===== src/rtl/sram_ctrl_if.sv =====
// Request/response bus between the hs32 memory bus master and sram_ctrl.
// The master drives requests; the controller (slave) answers with ready and response.
interface sram_ctrl_if #(
  parameter int ADDR_W = 17
);
  logic              req_valid;
  logic              req_ready;
  logic              req_we;
  logic [ADDR_W-3:0] req_addr;
  logic [31:0]       req_wdata;
  logic [3:0]        req_be;
  logic              resp_valid;
  logic [31:0]       resp_rdata;

  modport master (
    output req_valid, req_we, req_addr, req_wdata, req_be,
    input  req_ready, resp_valid, resp_rdata
  );

  modport slave (
    input  req_valid, req_we, req_addr, req_wdata, req_be,
    output req_ready, resp_valid, resp_rdata
  );
endinterface


===== src/rtl/sram_ctrl.sv =====
// Word-to-byte controller for a 128K x 8 asynchronous SRAM. Each 32-bit request
// becomes a sequence of byte cycles with WAIT_CYCLES-long CE/WE/OE strobes.
module sram_ctrl #(
  parameter int WAIT_CYCLES = 3,
  parameter int ADDR_W      = 17
) (
  input  logic              clk,
  input  logic              rstn,
  sram_ctrl_if.slave        bus,
  output logic [ADDR_W-1:0] sram_a,
  output logic [7:0]        sram_dq_o,
  output logic              sram_dq_oe,
  input  logic [7:0]        sram_dq_i,
  output logic              sram_ce_n,
  output logic              sram_ce2,
  output logic              sram_we_n,
  output logic              sram_oe_n
);
  localparam int CNT_W = (WAIT_CYCLES > 1) ? $clog2(WAIT_CYCLES) : 1;
  localparam logic [CNT_W-1:0] CNT_LAST = CNT_W'(WAIT_CYCLES - 1);

  typedef enum logic [2:0] {IDLE, RD, WR_SETUP, WR_STROBE, WR_HOLD, DONE} state_t;

  state_t            state, state_d;
  logic [1:0]        k, k_d;
  logic [CNT_W-1:0]  cnt, cnt_d;
  logic [ADDR_W-3:0] addr_q;
  logic [31:0]       wdata_q;
  logic [3:0]        be_q;
  logic [31:0]       rdata_q;
  logic              accept;
  logic              rd_latch;
  logic [2:0]        first_sel;
  logic [2:0]        next_sel;

  // Returns {found, index} of the lowest enabled byte at or above 'from'.
  function automatic logic [2:0] pick_byte(input logic [3:0] be, input logic [2:0] from);
    logic [2:0] r;
    r = 3'b000;
    for (int i = 3; i >= 0; i--) begin
      if (be[i] && (3'(i) >= from)) r = {1'b1, 2'(i)};
    end
    return r;
  endfunction

  assign first_sel = pick_byte(bus.req_be, 3'd0);
  assign next_sel  = pick_byte(be_q, {1'b0, k} + 3'd1);

  always_comb begin
    // NOTE: every signal gets a default first so no path through the case infers a latch.
    state_d      = state;
    k_d          = k;
    cnt_d        = cnt;
    accept       = 1'b0;
    rd_latch     = 1'b0;
    bus.req_ready  = 1'b0;
    bus.resp_valid = 1'b0;
    sram_ce_n    = 1'b1;
    sram_we_n    = 1'b1;
    sram_oe_n    = 1'b1;
    sram_dq_oe   = 1'b0;

    unique case (state)
      IDLE: begin
        bus.req_ready = 1'b1;
        if (bus.req_valid) begin
          accept = 1'b1;
          cnt_d  = '0;
          if (!bus.req_we) begin
            state_d = RD;
            k_d     = 2'd0;
          end else if (first_sel[2]) begin
            state_d = WR_SETUP;
            k_d     = first_sel[1:0];
          end else begin
            state_d = DONE;
          end
        end
      end
      RD: begin
        sram_ce_n = 1'b0;
        sram_oe_n = 1'b0;
        if (cnt == CNT_LAST) begin
          rd_latch = 1'b1;
          cnt_d    = '0;
          if (k == 2'd3) state_d = DONE;
          else           k_d     = k + 2'd1;
        end else begin
          cnt_d = cnt + 1'b1;
        end
      end
      WR_SETUP: begin
        sram_ce_n  = 1'b0;
        sram_dq_oe = 1'b1;
        state_d    = WR_STROBE;
        cnt_d      = '0;
      end
      WR_STROBE: begin
        sram_ce_n  = 1'b0;
        sram_dq_oe = 1'b1;
        sram_we_n  = 1'b0;
        if (cnt == CNT_LAST) state_d = WR_HOLD;
        else                 cnt_d   = cnt + 1'b1;
      end
      WR_HOLD: begin
        sram_ce_n  = 1'b0;
        sram_dq_oe = 1'b1;
        // Disabled bytes are skipped entirely, costing no cycles.
        if (next_sel[2]) begin
          state_d = WR_SETUP;
          k_d     = next_sel[1:0];
        end else begin
          state_d = DONE;
        end
      end
      DONE: begin
        bus.resp_valid = 1'b1;
        state_d        = IDLE;
      end
      default: state_d = IDLE;
    endcase
  end

  // NOTE: sequential state uses non-blocking assignments so all flops update together.
  always_ff @(posedge clk or negedge rstn) begin
    if (!rstn) begin
      state <= IDLE;
      k     <= 2'd0;
      cnt   <= '0;
    end else begin
      state <= state_d;
      k     <= k_d;
      cnt   <= cnt_d;
    end
  end

  always_ff @(posedge clk or negedge rstn) begin
    if (!rstn) begin
      addr_q  <= '0;
      wdata_q <= '0;
      be_q    <= '0;
      rdata_q <= '0;
    end else begin
      if (accept) begin
        addr_q  <= bus.req_addr;
        wdata_q <= bus.req_wdata;
        be_q    <= bus.req_be;
      end
      if (rd_latch) rdata_q[8*k +: 8] <= sram_dq_i;
    end
  end

  // Address and data come straight from registers, so they only move on byte changes.
  assign sram_a         = {addr_q, k};
  assign sram_dq_o      = wdata_q[8*k +: 8];
  assign sram_ce2       = ~sram_ce_n;
  assign bus.resp_rdata = rdata_q;
endmodule


===== src/flat_wrapper.sv =====
// flat-port wrapper written by rule: the top's interface ports become plain ports
module sram_ctrl_flat 
#(
  parameter int WAIT_CYCLES = 3,
  parameter int ADDR_W      = 17
)
  (clk, rstn, sram_a, sram_dq_o, sram_dq_oe, sram_dq_i, sram_ce_n, sram_ce2, sram_we_n, sram_oe_n, bus_req_valid, bus_req_we, bus_req_addr, bus_req_wdata, bus_req_be, bus_req_ready, bus_resp_valid, bus_resp_rdata);
  sram_ctrl_if #(.ADDR_W(ADDR_W)) bus_i ();
  input  logic clk;
  input  logic rstn;
  output logic [ADDR_W-1:0] sram_a;
  output logic [7:0] sram_dq_o;
  output logic sram_dq_oe;
  input  logic [7:0] sram_dq_i;
  output logic sram_ce_n;
  output logic sram_ce2;
  output logic sram_we_n;
  output logic sram_oe_n;
  input wire logic [$bits(bus_i.req_valid)-1:0] bus_req_valid;
  input wire logic [$bits(bus_i.req_we)-1:0] bus_req_we;
  input wire logic [$bits(bus_i.req_addr)-1:0] bus_req_addr;
  input wire logic [$bits(bus_i.req_wdata)-1:0] bus_req_wdata;
  input wire logic [$bits(bus_i.req_be)-1:0] bus_req_be;
  output wire logic [$bits(bus_i.req_ready)-1:0] bus_req_ready;
  output wire logic [$bits(bus_i.resp_valid)-1:0] bus_resp_valid;
  output wire logic [$bits(bus_i.resp_rdata)-1:0] bus_resp_rdata;
  assign bus_i.req_valid = bus_req_valid;
  assign bus_i.req_we = bus_req_we;
  assign bus_i.req_addr = bus_req_addr;
  assign bus_i.req_wdata = bus_req_wdata;
  assign bus_i.req_be = bus_req_be;
  assign bus_req_ready = bus_i.req_ready;
  assign bus_resp_valid = bus_i.resp_valid;
  assign bus_resp_rdata = bus_i.resp_rdata;
  sram_ctrl #(.WAIT_CYCLES(WAIT_CYCLES), .ADDR_W(ADDR_W)) u_core (.clk(clk), .rstn(rstn), .bus(bus_i), .sram_a(sram_a), .sram_dq_o(sram_dq_o), .sram_dq_oe(sram_dq_oe), .sram_dq_i(sram_dq_i), .sram_ce_n(sram_ce_n), .sram_ce2(sram_ce2), .sram_we_n(sram_we_n), .sram_oe_n(sram_oe_n));
endmodule

===== config.mk =====
export PLATFORM = ihp-sg13g2
export DESIGN_NAME = sram_ctrl_flat
export DESIGN_NICKNAME = d
export VERILOG_FILES = /design/src/rtl/sram_ctrl_if.sv /design/src/rtl/sram_ctrl.sv /design/src/flat_wrapper.sv
export SDC_FILE = /design/constraint.sdc
export NUM_CORES = 1
export LEC_CHECK = 0
export ABC_AREA = 0
export BUFFER_PORTS_ARGS = -buffer_cell sg13g2_buf_2
export CAP_MARGIN = 20
export CELL_PAD_IN_SITES_DETAIL_PLACEMENT = 0
export CELL_PAD_IN_SITES_GLOBAL_PLACEMENT = 1
export CORE_MARGIN = 25
export CORE_UTILIZATION = 40
export DETAILED_ROUTE_END_ITERATION = 7
export HOLD_SLACK_MARGIN = 0.08
export PLACE_DENSITY = 0.75
export RECOVER_POWER = 100
export SLEW_MARGIN = 30
export SYNTH_ARGS = -nofsm -noshare
export SYNTH_HDL_FRONTEND = slang
export SYNTH_SLANG_ARGS = --single-unit

===== constraint.sdc =====
create_clock -name clk -period 1.25 [get_ports clk]
set_input_delay 0.1875 -clock clk [delete_from_list [all_inputs] [get_ports clk]]
set_output_delay 0.1875 -clock clk [all_outputs]
set_load 0.005 [all_outputs]

==> results.py <==
metrics = {
    "layout": {
        "fin_cells": 529,
        "layout_common_cells": "buf_1, dfrbpq_1, mux2_1, buf_2, dlygate4sd3_1",
        "area_growth_pct": 39.1,
        "final_common_cell": "buf_1",
        "drive_above_1_share": 0.242,
        "antenna_cells": 0,
        "nets": 587,
    },
    "sta": {
        "hold_viol_final": 0,
        "max_freq_mhz": 844,
        "grt_setup_unrepaired": "yes",
        "timing.clock.skew_ns": 0.00382,
        "tightest_slew_ns": 0.277,
        "setup_viol": 0,
        "post-route-min-period_ns": 1.19,
        "slew_headroom": 0.889,
        "drv_fanout": 1,
        "fin_crit_sh": 0.948,
        "drv_slew": 0,
    },
    "routing": {
        "first_iter_violations": 130,
        "wl_per_cell_microns": 29.5,
        "dr.pass1.iters": 4,
        "ant_nets": 0,
        "drc_errors": 0,
        "vias": 2865,
        "vias_per_cell": 5.42,
        "routed_wl_microns": 15600,
    },
    "worst_setup_path": {
        "critPathMaxFanout": 4,
        "start_kind": "flip-flop",
        "timing.reg2reg.setup_slack_ns": 0.06,
        "path_class": "reg2reg",
        "cp-end-kind": "flip-flop",
        "ff2ff_path_depth": 6,
        "crit_required_ns": 1.46,
        "worstPathArrival_ns": 1.39,
    },
    "clock_network": {
        "cts_root_buf": "buf_4",
        "clock_latency_ns": 0.33,
        "clk_path_buf_depth": 2,
        "cts.htree.levels": 4,
        "tritoncts": "done",
        "clkSlewWorstSetupHoldPaths_ns": 0.04,
        "cts.sink_count": 89,
        "cts_buffers": 17,
    },
    "floorplanning": {
        "fp.coreArea_sq_um": 17700,
        "tap_cells": 0,
        "start_util": 0.406,
        "die_w_microns": 184,
        "dieArea_sq_um": 33800,
        "ioPinCount": 127,
        "rows": 35,
        "die_y_microns": 184,
    },
    "yosys": {
        "synth_nets": 343,
        "synth_area_sq_um": 7170,
        "synthFlopType": "dfrbpq_1",
        "yosysUniqueCellTypes": 29,
        "synth.avg_cell_area_sq_um": 25.6,
        "postSynthCellCount": 280,
        "ys_seq_area_frac": 0.608,
        "ys_warn_count": 1,
        "postSynthRegisterBits": 89,
    },
    "global_route": {
        "grt-ovfl-total": 0,
        "grt.total_usage": 0.0638,
        "grt_pass1_vias": 3291,
        "grt_first_pass_wirelength_microns": 23900,
        "grt_max_degree": 17,
        "antenna_found_initial": 0,
    },
    "placed_design": {
        "dp_cells": 436,
        "place_congestion": 0.556,
        "io_buffers": 126,
        "dp_hpwl_microns": 12000,
    },
    "power_and_ir_drop": {
        "p_total_mw": 11.0,
        "leakage_nw": 566,
        "power.density_nw_per_um2": 1100,
        "max-vdd-ir-drop_mv": 12.0,
    },
    "outcome": {
        "outcome": "complete, but fails checks",
        "failed_checks": "max-fanout violations",
    },
    "flow_run": {
        "maxCapViolations": 0,
    },
    "min_path": {
        "whs_path_depth": 2,
        "hold_class": "in2reg",
    },
}
[cell families (layout without fill, tap and decap cells)]
kind of cell    after synthesis  after routing  share of synthesized area
xor+xnor                      2              2                    0.00405
simple gates                 53             53                     0.0729
flops                        89             89                      0.608
mux                          92             92                      0.255
buf+inv                      25            274                     0.0352
compound gates               19             19                     0.0250
[per-stage QoR]
step	setup slack (ns)	hold slack, ns	setup TNS [ns]	util	area [sq um]
floorplan	0.221	0.285	0	-	7170
global placement	0.0847	0.307	0	0.482	8510
detailed placement	0.0390	0.310	0	0.482	8510
CTS	0.00231	0.0821	0	0.563	9930
global route	-0.00858	0.0861	-0.00858	0.565	9980
finish	0.0648	0.0906	0	0.565	9980
[per-layer routing]
layer   global-route usage  vias up  wire [microns]
Metal2               0.159     1272            8690
Metal4                   0        0              48
Metal1                   -     1578               -
Metal5                   0        -               0
Metal3               0.102       15            6870
[registers in the layout (all words and copies together) (netlist names)]
| signal | cells |
|---|---|
| u_core.k | 2 |
| u_core.wdata_q | 32 |
| u_core.addr_q | 15 |
| u_core.bus.resp_rdata | 32 |
| u_core.be_q | 3 |
| u_core.cnt | 2 |
| u_core.state | 3 |
[synth_stat cells (2+ instances only)]
| library cell | count | area share |
|---|---|---|
| dfrbpq_1 | 89 | 0.61 |
| and2_1 | 2 | 0.0025 |
| a21oi_1 | 8 | 0.010 |
| nor4_1 | 5 | 0.0076 |
| xnor2_1 | 2 | 0.0040 |
| nand2_2 | 2 | 0.0030 |
| nand2_1 | 4 | 0.0040 |
| or3_1 | 3 | 0.0053 |
| and3_1 | 2 | 0.0035 |
| mux2_1 | 84 | 0.21 |
| buf_4 | 8 | 0.016 |
| nor2_1 | 10 | 0.010 |
| o21ai_1 | 9 | 0.011 |
| mux4_1 | 8 | 0.042 |
| nor4_2 | 2 | 0.0061 |
| buf_2 | 6 | 0.0076 |
| nor3_1 | 7 | 0.0089 |
| nand2b_1 | 10 | 0.013 |
| nor2b_1 | 2 | 0.0025 |
| inv_1 | 8 | 0.0061 |
[final timing paths]
| check | from | endpoint |
|---|---|---|
| max in group asynchronous | rstn | u_core.state[2] |
| min in group asynchronous | rstn | u_core.wdata_q[21] |
| min reg2reg | u_core.bus.resp_rdata[19] | u_core.bus.resp_rdata[19] |
| max | u_core.state[2] | u_core.bus.resp_rdata[1] |
| min | bus_req_be[1] | u_core.be_q[1] |
| max reg2reg | u_core.state[2] | u_core.bus.resp_rdata[1] |
[power breakdown]
part	switching (mW)	total, mW	internal (mW)
Sequential	0.464	6.13	5.67
Combinational	1.23	3.18	1.94
Clock	0.722	1.70	0.980
Total	2.42	11.0	8.59
[worst max-delay path: stages (launching register included)]
cell and delay, ns:
dfrbpq_1 0.21, nand2b_1 0.13, nor4_2 0.18, nor2b_2 0.16
nand2b_1 0.10, buf_2 0.13, mux2_1 0.15
[final cells by class]
class / count / area, sq um
fillers: 902 / 7670
clock inverters: 7 / 38.1
repair buffers: 241 / 2550
flip-flops and latches: 89 / 4370
inverters: 9 / 50.8
multi-input cells: 166 / 2580
clock buffers: 17 / 392
[what timing repair did]
item / in CTS / in global routing
resized for setup: 13 / 10
endpoints found under the hold margin: 81 / 2
hold buffers: 57 / 1
setup endpoints to repair: 11 / 38
setup buffers: 1 / 11
pin swaps: 0 / 3
Power figures use the tool's default switching activity.
